===== src/rtl/wd_pkg.sv =====
// Shared definitions for the watchdog fault logger: entry layout and widths.
// A logged entry is {FLSTAT, timestamp} with the status code in the MSBs.
package wd_pkg;

  localparam int FLSTAT_W = 3;
  localparam int TS_LSB   = 0;

  function automatic int entry_w(input int ts_w);
    return FLSTAT_W + ts_w;
  endfunction

  function automatic int flstat_lsb(input int ts_w);
    return ts_w;
  endfunction

endpackage


===== src/rtl/wd_fault_logger_if.sv =====
// Supervisor-facing bundle of the fault logger: watchdog inputs, read strobe, status.
// master drives WDFAIL/FLSTAT/RD_EN/CLR; slave (the logger) drives the rest.
interface wd_fault_logger_if #(
  parameter int DEPTH = 8,
  parameter int TS_W  = 16,
  parameter int CNT_W = 8
);
  import wd_pkg::*;

  // Handshake: RD_EN is a one-cycle pop request honoured only while EMPTY=0;
  // the popped entry appears on RD_DATA with a one-cycle RD_VALID pulse one
  // cycle later, and RD_DATA holds that value until the next pop.
  logic                        WDFAIL;
  logic [FLSTAT_W-1:0]         FLSTAT;
  logic                        RD_EN;
  logic                        CLR;
  logic [entry_w(TS_W)-1:0]    RD_DATA;
  logic                        RD_VALID;
  logic                        EMPTY;
  logic                        FULL;
  logic [$clog2(DEPTH):0]      LEVEL;
  logic [CNT_W-1:0]            FAILCNT;
  logic [CNT_W-1:0]            OVFCNT;
  logic                        OVF_STICKY;

  modport master (
    output WDFAIL, FLSTAT, RD_EN, CLR,
    input  RD_DATA, RD_VALID, EMPTY, FULL, LEVEL, FAILCNT, OVFCNT, OVF_STICKY
  );

  modport slave (
    input  WDFAIL, FLSTAT, RD_EN, CLR,
    output RD_DATA, RD_VALID, EMPTY, FULL, LEVEL, FAILCNT, OVFCNT, OVF_STICKY
  );

endinterface


===== src/rtl/wd_log_fifo.sv =====
// Single-clock synchronous FIFO with registered read data.
// A push while full is accepted only when a pop frees the slot in the same cycle.
module wd_log_fifo #(
  parameter int DEPTH = 8,
  parameter int W     = 19
) (
  input  logic                   i_clk,
  input  logic                   i_rst,
  input  logic                   i_push,
  input  logic                   i_pop,
  input  logic [W-1:0]           i_din,
  output logic [W-1:0]           o_dout,
  output logic                   o_full,
  output logic                   o_empty,
  output logic [$clog2(DEPTH):0] o_level
);

  localparam int AW = $clog2(DEPTH);
  localparam logic [AW:0] FULL_LVL = (AW+1)'(DEPTH);

  logic [W-1:0]  r_mem [DEPTH];
  logic [AW-1:0] r_wr_ptr;
  logic [AW-1:0] r_rd_ptr;
  logic [AW:0]   r_level;
  logic [W-1:0]  r_dout;
  logic          w_do_push;
  logic          w_do_pop;

  assign o_full    = (r_level == FULL_LVL);
  assign o_empty   = (r_level == '0);
  assign o_level   = r_level;
  assign o_dout    = r_dout;
  assign w_do_pop  = i_pop & ~o_empty;
  assign w_do_push = i_push & (~o_full | w_do_pop);

  // Storage carries no reset; the pointers alone define which slots are live.
  always_ff @(posedge i_clk) begin
    if (w_do_push) begin
      r_mem[r_wr_ptr] <= i_din;
    end
  end

  always_ff @(posedge i_clk) begin
    if (i_rst) begin
      r_wr_ptr <= '0;
      r_rd_ptr <= '0;
      r_level  <= '0;
      r_dout   <= '0;
    end else begin
      if (w_do_push) begin
        r_wr_ptr <= r_wr_ptr + AW'(1);
      end
      if (w_do_pop) begin
        r_dout   <= r_mem[r_rd_ptr];
        r_rd_ptr <= r_rd_ptr + AW'(1);
      end
      case ({w_do_push, w_do_pop})
        2'b10:   r_level <= r_level + (AW+1)'(1);
        2'b01:   r_level <= r_level - (AW+1)'(1);
        default: r_level <= r_level;
      endcase
    end
  end

endmodule


===== src/rtl/wd_fault_logger.sv =====
// Timestamps rising edges of the watchdog fail flag into a small FIFO and keeps
// saturating counts of all failures and of entries dropped on overflow.
module wd_fault_logger
  import wd_pkg::*;
#(
  parameter int DEPTH = 8,
  parameter int TS_W  = 16,
  parameter int CNT_W = 8
) (
  input  logic              CLK,
  input  logic              RST,
  wd_fault_logger_if.slave  bus
);

  localparam int ENTRY_W = entry_w(TS_W);
  localparam int LVL_W   = $clog2(DEPTH) + 1;
  localparam logic [CNT_W-1:0] CNT_MAX = '1;

  logic [TS_W-1:0]    r_ts;
  logic               r_wdfail_q;
  logic               r_rd_valid;
  logic [CNT_W-1:0]   r_failcnt;
  logic [CNT_W-1:0]   r_ovfcnt;
  logic               r_ovf_sticky;

  logic               w_event;
  logic               w_pop;
  logic               w_push;
  logic               w_drop;
  logic               w_full;
  logic               w_empty;
  logic [LVL_W-1:0]   w_level;
  logic [ENTRY_W-1:0] w_din;
  logic [ENTRY_W-1:0] w_dout;

  assign w_event = bus.WDFAIL & ~r_wdfail_q;
  assign w_pop   = bus.RD_EN & ~w_empty;
  // A pop in the same cycle makes room, so a full FIFO only drops without one.
  assign w_push  = w_event & (~w_full | w_pop);
  assign w_drop  = w_event & w_full & ~w_pop;
  assign w_din   = {bus.FLSTAT, r_ts};

  wd_log_fifo #(
    .DEPTH (DEPTH),
    .W     (ENTRY_W)
  ) u_fifo (
    .i_clk   (CLK),
    .i_rst   (RST),
    .i_push  (w_push),
    .i_pop   (w_pop),
    .i_din   (w_din),
    .o_dout  (w_dout),
    .o_full  (w_full),
    .o_empty (w_empty),
    .o_level (w_level)
  );

  always_ff @(posedge CLK) begin
    if (RST) begin
      r_ts         <= '0;
      r_wdfail_q   <= 1'b0;
      r_rd_valid   <= 1'b0;
      r_failcnt    <= '0;
      r_ovfcnt     <= '0;
      r_ovf_sticky <= 1'b0;
    end else begin
      r_ts       <= r_ts + TS_W'(1);
      r_wdfail_q <= bus.WDFAIL;
      r_rd_valid <= w_pop;
      // A clear coinciding with an event lands on the post-clear count.
      if (bus.CLR) begin
        r_failcnt    <= CNT_W'(w_event);
        r_ovfcnt     <= CNT_W'(w_drop);
        r_ovf_sticky <= w_drop;
      end else begin
        if (w_event && (r_failcnt != CNT_MAX)) begin
          r_failcnt <= r_failcnt + CNT_W'(1);
        end
        if (w_drop && (r_ovfcnt != CNT_MAX)) begin
          r_ovfcnt <= r_ovfcnt + CNT_W'(1);
        end
        r_ovf_sticky <= r_ovf_sticky | w_drop;
      end
    end
  end

  assign bus.RD_DATA    = w_dout;
  assign bus.RD_VALID   = r_rd_valid;
  assign bus.EMPTY      = w_empty;
  assign bus.FULL       = w_full;
  assign bus.LEVEL      = w_level;
  assign bus.FAILCNT    = r_failcnt;
  assign bus.OVFCNT     = r_ovfcnt;
  assign bus.OVF_STICKY = r_ovf_sticky;

endmodule


===== src/flat_wrapper.sv =====
// flat-port wrapper written by rule: the top's interface ports become plain ports
module wd_fault_logger_flat import wd_pkg::*;
#(
  parameter int DEPTH = 8,
  parameter int TS_W  = 16,
  parameter int CNT_W = 8
)
  (CLK, RST, bus_WDFAIL, bus_FLSTAT, bus_RD_EN, bus_CLR, bus_RD_DATA, bus_RD_VALID, bus_EMPTY, bus_FULL, bus_LEVEL, bus_FAILCNT, bus_OVFCNT, bus_OVF_STICKY);
  wd_fault_logger_if #(.DEPTH(DEPTH), .TS_W(TS_W), .CNT_W(CNT_W)) bus_i ();
  input  logic CLK;
  input  logic RST;
  input wire logic [$bits(bus_i.WDFAIL)-1:0] bus_WDFAIL;
  input wire logic [$bits(bus_i.FLSTAT)-1:0] bus_FLSTAT;
  input wire logic [$bits(bus_i.RD_EN)-1:0] bus_RD_EN;
  input wire logic [$bits(bus_i.CLR)-1:0] bus_CLR;
  output wire logic [$bits(bus_i.RD_DATA)-1:0] bus_RD_DATA;
  output wire logic [$bits(bus_i.RD_VALID)-1:0] bus_RD_VALID;
  output wire logic [$bits(bus_i.EMPTY)-1:0] bus_EMPTY;
  output wire logic [$bits(bus_i.FULL)-1:0] bus_FULL;
  output wire logic [$bits(bus_i.LEVEL)-1:0] bus_LEVEL;
  output wire logic [$bits(bus_i.FAILCNT)-1:0] bus_FAILCNT;
  output wire logic [$bits(bus_i.OVFCNT)-1:0] bus_OVFCNT;
  output wire logic [$bits(bus_i.OVF_STICKY)-1:0] bus_OVF_STICKY;
  assign bus_i.WDFAIL = bus_WDFAIL;
  assign bus_i.FLSTAT = bus_FLSTAT;
  assign bus_i.RD_EN = bus_RD_EN;
  assign bus_i.CLR = bus_CLR;
  assign bus_RD_DATA = bus_i.RD_DATA;
  assign bus_RD_VALID = bus_i.RD_VALID;
  assign bus_EMPTY = bus_i.EMPTY;
  assign bus_FULL = bus_i.FULL;
  assign bus_LEVEL = bus_i.LEVEL;
  assign bus_FAILCNT = bus_i.FAILCNT;
  assign bus_OVFCNT = bus_i.OVFCNT;
  assign bus_OVF_STICKY = bus_i.OVF_STICKY;
  wd_fault_logger #(.DEPTH(DEPTH), .TS_W(TS_W), .CNT_W(CNT_W)) u_core (.CLK(CLK), .RST(RST), .bus(bus_i));
endmodule

===== config.mk =====
export PLATFORM = ihp-sg13g2
export DESIGN_NAME = wd_fault_logger_flat
export DESIGN_NICKNAME = d
export VERILOG_FILES = /design/src/rtl/wd_pkg.sv /design/src/rtl/wd_fault_logger_if.sv /design/src/rtl/wd_log_fifo.sv /design/src/rtl/wd_fault_logger.sv /design/src/flat_wrapper.sv
export SDC_FILE = /design/constraint.sdc
export NUM_CORES = 1
export LEC_CHECK = 0
export BUFFER_PORTS_ARGS = -buffer_cell sg13g2_buf_2
export CORE_MARGIN = 25
export CORE_UTILIZATION = 57
export DETAILED_ROUTE_END_ITERATION = 8
export GPL_ROUTABILITY_DRIVEN = 0
export PLACE_DENSITY = 0.78
export SYNTH_ARGS = -nofsm -noshare
export SYNTH_HDL_FRONTEND = slang
export SYNTH_SLANG_ARGS = --single-unit

===== constraint.sdc =====
create_clock -name CLK -period 1.42 [get_ports CLK]
set_input_delay 0 -clock CLK [delete_from_list [all_inputs] [get_ports CLK]]
set_output_delay 0 -clock CLK [all_outputs]
set_load 0.05 [all_outputs]

==> impl_metrics.tcl, run 1 <==
set metrics [dict create \
    cts_tree "done" \
    fill_cells 1285 \
    crit_fanout 6 \
    path_class "flop to flop" \
    clockBufferDepth 3 \
    path_clk_slew_ns 0.03 \
    grt_pass1_wl_um 43950 \
    synth_top_cell_by_area "dfrbpq_1" \
    syn_avg_cell_area_sq_um 24.52 \
    yosys.cell_count.top_type "dfrbpq_1" \
    critical_path_arrival_ns 1.54 \
    synth_area_leaders "dfrbpq_1 58%, mux2_1 15%, mux4_1 8.0%" \
    root_buffer "buf_8" \
    fp.dieArea_sq_um 52230 \
    core-area_sq_um 30960 \
    via_per_inst 5.582 \
    yosysWarningCount 1 \
    top_layer_used "Metal4" \
    initial_utilization_pct 58.67 \
    endpoint_kind "flop" \
    route.metal3.wl_um 12720 \
    die_w_um 228.5 \
    drtIter0Drc 227 \
    cp.required_ns 1.60 \
    n_antenna_cell 0 \
    setup_violations 0 \
    power.density_nw_per_um2 685.1 \
    grt_max_degree 9 \
    period_needed_ns 1.360 \
    drive_gt1_share_pct 12.70 \
    dieHeight_um 228.5 \
    numCtsBuffers 32 \
    row_count 46 \
    syn_to_final_growth_pct 19.29 \
    start_kind "flop" \
    cts.sinks 216 \
    hpwl_um 20390 \
    ios 51 \
    drv_slew 0 \
    synthDistinctLibCells 35 \
    port_buffers 50 \
    grt_pass1_vias 6428 \
    slew_headroom_pct 88.62 \
    vias 5934 \
    insertion_delay_ns 0.30 \
    ys_seq_area_share_pct 58.24 \
    antenna_found_initial 0 \
    grt_usage_pct 7.156 \
    synthTopCellsByCount "216 x dfrbpq_1, 153 x mux2_1, 57 x nor2_1" \
    totalWireLength_um 28010 \
    wl_per_cell_um 26.35 \
    finClkSkew_ns 0.007464 \
    wl_metal4_um 227 \
    p_total_mw 14.85 \
    fin_tns_setup_ns 0 \
    fin_crit_sh_pct 95.80 \
    overflow 0 \
    worstMarginPinSlew_ns 0.2854 \
    drt_pre_antenna_iters 4 \
    final_hold_viol_count 0 \
    fmax_mhz 735.1 \
    netlist_area_sq_um 18170 \
    drcViolationCount 0 \
    tap_cells 0 \
    ant_nets 0 \
    htreeDepth 2 \
    max_cap_violations 0 \
    vdd_ir_drop_max_v 0.008389 \
    final_core_util_pct 69.99 \
    synthCells 741 \
    synth_top_flop_cell "dfrbpq_1" \
    status "finished clean" \
    final_nets 1072 \
    hold_slack_ns 0.3145 \
    synth_top_area_share_pct 58.24 \
    hp-class "flop to flop" \
    routedLengthmetal2_um 15060 \
    drv_fanout 0 \
    leakagePower_nw 733.3 \
    synth_seq_cells 216 \
]
power breakdown:
part           total [mW]  switching [mW]  internal, mW
clock                4.76            1.66          3.11
sequential           8.88           0.147          8.74
combinational        1.20           0.644         0.559
cell families after synthesis:
| logic type | Yosys count | share of synthesized area, % |
|---|---|---|
| compound gates | 59 | 3.006 |
| xor+xnor | 28 | 2.237 |
| buf+inv | 80 | 5.173 |
| flops | 216 | 58.24 |
| mux | 192 | 23.36 |
| other cells | 1 | 0.03995 |
| simple gates | 165 | 7.940 |
state kept, by name, summed over array words and instances, names as in the netlist:
name                    count
u_core.u_fifo.r_mem       152
u_core.bus.RD_VALID         1
u_core.bus.OVFCNT           8
u_core.bus.OVF_STICKY       1
u_core.u_fifo.r_rd_ptr      3
u_core.r_wdfail_q           1
u_core.bus.FAILCNT          8
u_core.u_fifo.o_dout       19
u_core.r_ts                16
u_core.u_fifo.o_level       4
u_core.u_fifo.r_wr_ptr      3
metrics by stage:
step                cells  setup WS (ns)  area (sq um)
finish               1063        0.05957         21670
global route         1063     -0.0007553         21670
floorplan             956       -0.05261         19780
CTS                  1058       0.009371         21600
detailed placement   1016        0.02783         20060
global placement     1016        0.06888         20060
final cells by class:
class / instances / area (sq um) / share of cell area, %
multi-input cells: 444 / 6661 / 30.73
tie cells: 216 / 1568 / 7.233
clock buffers: 33 / 1388 / 6.404
inverters: 10 / 54.43 / 0.2512
repair buffers: 144 / 1413 / 6.522
flip-flops and latches: 216 / 10590 / 48.86
layout by cell type (no fill, tap or decap), drive strengths merged, types with 16 or more instances in the layout:
cell type  instances
xnor2             16
nand3             17
nand2b            22
mux4              38
nor3              24
nor2              57
buf              168
nand2             17
mux2             154
tiehi            216
dfrbpq           216
a21oi             17
o21ai             41
layer usage:
layer,global-route usage [%],vias up
Metal1,-,3248
Metal2,17.30,2638
Metal3,11.88,48
Metal4,0,0
Metal5,0,-
critical path: stages, from the launching register on:
cell and delay (ns):
dfrbpq_2 0.21, nor3_2 0.14, buf_1 0.16, nand3_1 0.14
buf_1 0.13, a21oi_1 0.07, dlygate4sd3_1 0.38
final timing paths:
check,slack (ns),startpoint,cells past startpoint,end
min reg2reg,0.31,u_core.u_fifo.r_mem[3][10],1,u_core.u_fifo.r_mem[3][10]
min,0.31,u_core.u_fifo.r_mem[3][10],1,u_core.u_fifo.r_mem[3][10]
max,0.06,u_core.u_fifo.o_level[0],6,u_core.bus.OVF_STICKY
max reg2reg,0.06,u_core.u_fifo.o_level[0],6,u_core.bus.OVF_STICKY
timing repair:
action / CTS / global route
hold buffers: 9 / 0
setup endpoints to repair: 0 / 104
setup buffers: 0 / 5
gates resized for setup: 0 / 14
endpoints found under the hold margin: 31 / 0
(Power assumes the default switching activity.)
==> run 2, diff against run 1 <==
ABC_AREA = 1   (was not set)
==> run 2 against run 1 <==
Compared with the run above:
- via count increased by 38%
- final cell count rose by 37%
- non-clock buffer count rose by 49
- die area down 1.7%
- first-iteration DRC count grew 52%
- largest cell class unchanged
- synthesized cell count is 46% higher
- critical path depth increased by 3
- clock-buffer cell count stayed put
- hold slack got worse by 0.29 ns
- critical path type unchanged
==> impl_metrics.tcl, run 2 <==
set metrics [dict create \
    fmax_mhz 712.3 \
    crit_buf_inv 1 \
    startpoint "u_core.r_ts[2]" \
    yosys.cell_count.top_type "dfrbpq_1" \
    via_per_inst 5.609 \
    finClkSkew_ns 0.004025 \
    overflow 0 \
    final_hold_viol_count 0 \
    endpoint_kind "flop" \
    regToRegEndpoint "u_core.r_ts[15]" \
    rr_worst_depth 9 \
    r2r-start "u_core.r_ts[2]" \
    yosysWarningCount 1 \
    fin_crit_sh_pct 98.86 \
    setup_violations 0 \
    reg2reg_slack_ns 0.02 \
    timing.hold.worst.start "RST" \
    crit_fanout 4 \
    vdd_ir_drop_max_v 0.01824 \
    netlist_area_sq_um 17760 \
    regMostFlops "u_core.u_fifo.r_mem" \
    fin_tns_setup_ns 0 \
    dpl-instance-area_sq_um 20370 \
    grt_usage_pct 8.525 \
    syn_avg_cell_area_sq_um 16.37 \
    power.density_nw_per_um2 719.2 \
    synth_top_flop_cell "dfrbpq_1" \
    ios 51 \
    synth_seq_cells 216 \
    dp_worst_setup_slack_ns 0.009597 \
    synth_top_area_share_pct 59.57 \
    start_kind "flop" \
    core-area_sq_um 30550 \
    path_cells "inv_4, nor3_2, nand4_1, nor3_2, nand4_1, nor3_2, nand2_2, nand2_2, nor2b_2" \
    htreeDepth 2 \
    initial_utilization_pct 58.16 \
    cpMostUsedCell "nor3_2" \
    drt_pre_antenna_iters 4 \
    grt_pass1_vias 7948 \
    cts.sinks 216 \
    cts_tree "done" \
    status "finished clean" \
    final_nets 1467 \
    ys_seq_area_share_pct 59.57 \
    max_cap_violations 0 \
    synth_top_cell_by_area "dfrbpq_1" \
    hp-class "input port to flop" \
    min_to "u_core.bus.FAILCNT[2]" \
    drv_slew 0 \
    drive_gt1_share_pct 12.35 \
    root_buffer "buf_8" \
    n_antenna_cell 0 \
    min_path_cells 4 \
    synthCells 1085 \
    synthTopCellsByCount "216 x dfrbpq_1, 202 x nand2_1, 167 x o21ai_1" \
    dieHeight_um 226.5 \
    slowest_delay_ns 0.20 \
    drv_fanout 0 \
    leakagePower_nw 659.0 \
    drtIter0Drc 345 \
    vias 8178 \
    cpMaxStageDelayCell "dfrbpq_2" \
    totalWireLength_um 34260 \
    critical_path_arrival_ns 1.58 \
    path_class "flop to flop" \
    hpwl_um 25410 \
    tap_cells 0 \
    port_buffers 50 \
    die_w_um 226.5 \
    slew_headroom_pct 90.46 \
    syn_to_final_growth_pct 24.54 \
    period_needed_ns 1.404 \
    worstMarginPinSlew_ns 0.2393 \
    p_total_mw 15.91 \
    grt_max_degree 9 \
    antenna_found_initial 0 \
    insertion_delay_ns 0.30 \
    synthDistinctLibCells 27 \
    numCtsBuffers 32 \
    critical_path.top_delay_family "simple AND/OR/NAND/NOR gates" \
    row_count 46 \
    cp.required_ns 1.60 \
    grt_pass1_wl_um 52170 \
    final_cell_area_sq_um 22120 \
    wl_per_cell_um 23.50 \
    largest_reg_flops 152 \
    path_clk_slew_ns 0.03 \
    clockBufferDepth 3 \
    drcViolationCount 0 \
    layout_commonest_cell "tiehi" \
    synth_area_leaders "dfrbpq_1 60%, o21ai_1 8.5%, nand2_1 8.3%" \
    ant_nets 0 \
    layout_common_cells "216 x tiehi, 209 x dfrbpq_1, 195 x nand2_1" \
    worst_slack_ns 0.01617 \
    fp.dieArea_sq_um 51320 \
    grt_setup_unrepaired "true" \
]
-- run 2: how the worst max path moves through the flow --
| stage | depth (start not counted) | to | slack [ns] |
|---|---|---|---|
| after floorplan | 11 | u_core.bus.OVFCNT[5] | -0.02 |
| after global placement | 11 | u_core.u_fifo.r_mem[4][16] | 0.06 |
| after detailed placement | 11 | u_core.u_fifo.r_mem[4][8] | 0.01 |
| after CTS | 9 | u_core.r_ts[15] | -0.006 |
| after global routing | 9 | u_core.r_ts[15] | -0.11 |
| final | 9 | u_core.r_ts[15] | 0.02 |
-- run 2: layout make-up --
class	count	area [sq um]
Sequential cell	216	10590
Clock buffer	33	1388
Inverter	81	462.7
Timing Repair Buffer	193	1842
Fill cell	1374	8422
Tie cell	216	1568
Multi-Input combinational cell	719	6271
-- run 2: cell families (layout without fill, tap and decap cells) --
group / Yosys count / after routing / synth area share (%)
simple gates: 428 / 428 / 19.48
other cells: 1 / 216 / 0.04086
compound gates: 285 / 285 / 14.82
flops: 216 / 216 / 59.57
buf+inv: 149 / 307 / 5.607
xor+xnor: 6 / 6 / 0.4903
-- run 2: where the power goes --
group          internal (mW)  switching [mW]
clock network           3.10            1.67
logic                  0.643            1.25
registers               9.02           0.224
-- run 2: repair_timing --
item,in CTS,in global routing
endpoints found under the hold margin,12,0
hold buffers,7,0
gates resized for setup,5,35
setup buffers,3,11
setup endpoints to repair,18,89
pin swaps,0,6
-- run 2: per-layer routing --
metal,global-route usage (%),routed length (um)
Metal2,21.43,18400
Metal3,13.47,14860
Metal4,0.05124,1004
Metal5,0,3
-- run 2: stage by stage --
stage,std cells,utilization (%),hold slack [ns]
after floorplan,1300,-,0.09939
after global placement,1405,66.67,0.1749
after detailed placement,1405,66.67,0.1821
after CTS,1447,71.70,0.006121
after global routing,1458,72.43,0.02591
final,1458,72.43,0.02174
-- run 2: worst reg2reg max path: cells and delay by family, from the launching register on --
| kind | cells | stage delay (ns) |
|---|---|---|
| AND/OR/NAND/NOR | 8 | 1.05 |
| flip-flops | 1 | 0.20 |
| buffers and inverters | 1 | 0.03 |
==> run 3, diff against run 2 <==
PLACE_DENSITY = 0.82   (was 0.78)
TNS_END_PERCENT = 10   (was not set)
==> run 3 against run 2 <==
Compared with the run above:
- critical path depth grew 3
- sequential share of layout area grew 0.21 points
- final cell count fell by 0.89%
- routed wire length rose by 0.14%
- die area unchanged
- cell area shrank 0.50%
- core utilization fell by 0.36 points
- critical endpoint is now u_core.u_fifo.r_mem[3][5]
- clock skew is 0.0041 ns higher
- critical path type unchanged
- sequential power barely moved
- highest routed layer is now Metal4
==> impl_metrics.tcl, run 3 (same netlist as run 2, synthesis figures left out) <==
set metrics [dict create \
    status "finished clean" \
    wl_metal4_um 1623 \
    min_to "u_core.bus.OVFCNT[6]" \
    path_cells "nor3_2, inv_2, nor2_2, nand2_2, nand2_2, nor2_1, inv_1, nor2_2, nand2_1, buf_4, buf_4, o21ai_1" \
    antenna_found_initial 0 \
    fin_crit_sh_pct 98.21 \
    drtIter0Drc 481 \
    layout_common_cells "216 x tiehi, 213 x dfrbpq_1, 196 x nand2_1" \
    n_antenna_cell 0 \
    grt_pass1_vias 8158 \
    vdd_ir_drop_max_v 0.01043 \
    drcViolationCount 0 \
    root_buffer "buf_8" \
    grt_pass1_wl_um 53050 \
    worstMarginPinSlew_ns 0.2423 \
    insertion_delay_ns 0.30 \
    totalWireLength_um 34310 \
    cp.required_ns 1.58 \
    finClkSkew_ns 0.008157 \
    grt_usage_pct 8.644 \
    cpMaxStageDelayCell "dfrbpq_2" \
    p_total_mw 15.95 \
    path_class "flop to flop" \
    path_clk_slew_ns 0.03 \
    endpoint_kind "flop" \
    tap_cells 0 \
    worst_slack_ns 0.02545 \
    crit_fanout 7 \
    ff_latch_area_sq_um 10590 \
    max_cap_violations 0 \
    fill_cells 1329 \
    r2r-start "u_core.u_fifo.o_level[0]" \
    placed_cells_incl_taps 1401 \
    overflow 0 \
    dieHeight_um 226.5 \
    final_cell_area_sq_um 22010 \
    routedLengthmetal2_um 18000 \
    dpl-instance-area_sq_um 20330 \
    instances_no_fill 1445 \
    route.metal3.wl_um 14690 \
    drv_fanout 0 \
    multi_input_area_sq_um 6247 \
    fp.dieArea_sq_um 51320 \
    ant_nets 0 \
    fmax_mhz 717.1 \
    drt_pre_antenna_iters 5 \
    final_nets 1454 \
    core-area_sq_um 30550 \
    hp-class "input port to flop" \
    drv_slew 0 \
    leakagePower_nw 670.3 \
    port_buffers 50 \
    vias 8340 \
    ios 51 \
    reg2reg_slack_ns 0.03 \
    regMostFlops "u_core.u_fifo.r_mem" \
    setup_violations 0 \
    largest_reg_flops 152 \
    grt_max_degree 9 \
    regToRegEndpoint "u_core.u_fifo.r_mem[3][5]" \
    period_needed_ns 1.395 \
    drive_gt1_share_pct 11.97 \
    dp_worst_setup_slack_ns 0.002445 \
    syn_to_final_growth_pct 23.92 \
    hpwl_um 25160 \
    slew_headroom_pct 90.34 \
    numCtsBuffers 32 \
    clockBufferDepth 3 \
    die_w_um 226.5 \
    rr_worst_depth 12 \
    start_kind "flop" \
    final_hold_viol_count 0 \
    power.density_nw_per_um2 724.6 \
    layout_commonest_cell "tiehi" \
    slowest_delay_ns 0.22 \
    via_per_inst 5.772 \
    critical_path_arrival_ns 1.56 \
    timing.hold.worst.start "bus_RD_EN" \
    cts_tree "done" \
    initial_utilization_pct 58.16 \
    htreeDepth 2 \
    row_count 46 \
    wl_per_cell_um 23.74 \
    grt_setup_unrepaired "true" \
    min_path_cells 6 \
    final_core_util_pct 72.07 \
    cts.sinks 216 \
]
run 3: final cells by class:
class / count / area share, %
Clock buffer: 33 / 6.305
Inverter: 81 / 2.077
Tie cell: 216 / 7.121
Multi-Input combinational cell: 719 / 28.38
Timing Repair Buffer: 180 / 8.028
Sequential cell: 216 / 48.09
run 3: stage by stage:
stage	TNS (ns)	hold slack (ns)
floorplan	-0.1853	0.09939
global placement	0	0.1730
detailed placement	0	0.1809
CTS	-0.006111	0.05121
global route	-1.486	0.06341
finish	0	0.05676
run 3: what timing repair did:
action	4_1_cts	5_1_grt
endpoints found under the hold margin	10	0
endpoints found under the setup margin	2	99
pin swaps	0	4
setup buffers	0	4
hold buffers	7	0
resized for setup	1	38
run 3: power by group:
part	internal, mW	total, mW	switching (mW)
Combinational	0.658	1.92	1.26
Sequential	9.02	9.24	0.224
Clock	3.11	4.79	1.68
Total	12.8	16.0	3.17
run 3: how the worst max path moves through the flow:
stage | endpoint | slack [ns] | startpoint | cells past startpoint
2_1_floorplan | u_core.bus.OVFCNT[5] | -0.02 | u_core.u_fifo.o_level[2] | 11
3_3_place_gp | u_core.u_fifo.r_mem[5][3] | 0.05 | u_core.u_fifo.o_level[0] | 11
3_5_place_dp | u_core.u_fifo.r_mem[3][12] | 0.002 | u_core.u_fifo.o_level[1] | 13
4_1_cts | u_core.u_fifo.r_mem[3][12] | -0.006 | u_core.u_fifo.o_level[0] | 13
5_1_grt | u_core.u_fifo.r_mem[3][12] | -0.08 | u_core.u_fifo.o_level[0] | 13
6_report | u_core.u_fifo.r_mem[3][5] | 0.03 | u_core.u_fifo.o_level[0] | 12
run 3: metal layers:
layer	up-vias	GRT usage, %	share of wire, %
Metal2	3774	21.90	52
Metal4	0	0.2050	4.7
Metal3	263	13.41	43
Metal1	4303	-	-
Metal5	-	0	0
run 3: worst max-delay path: cells and delay by family, from the launching register on:
kind,cells,cell delay (ns)
buf+inv,4,0.36
simple gates,7,0.59
flops,1,0.22
compound gates,1,0.09
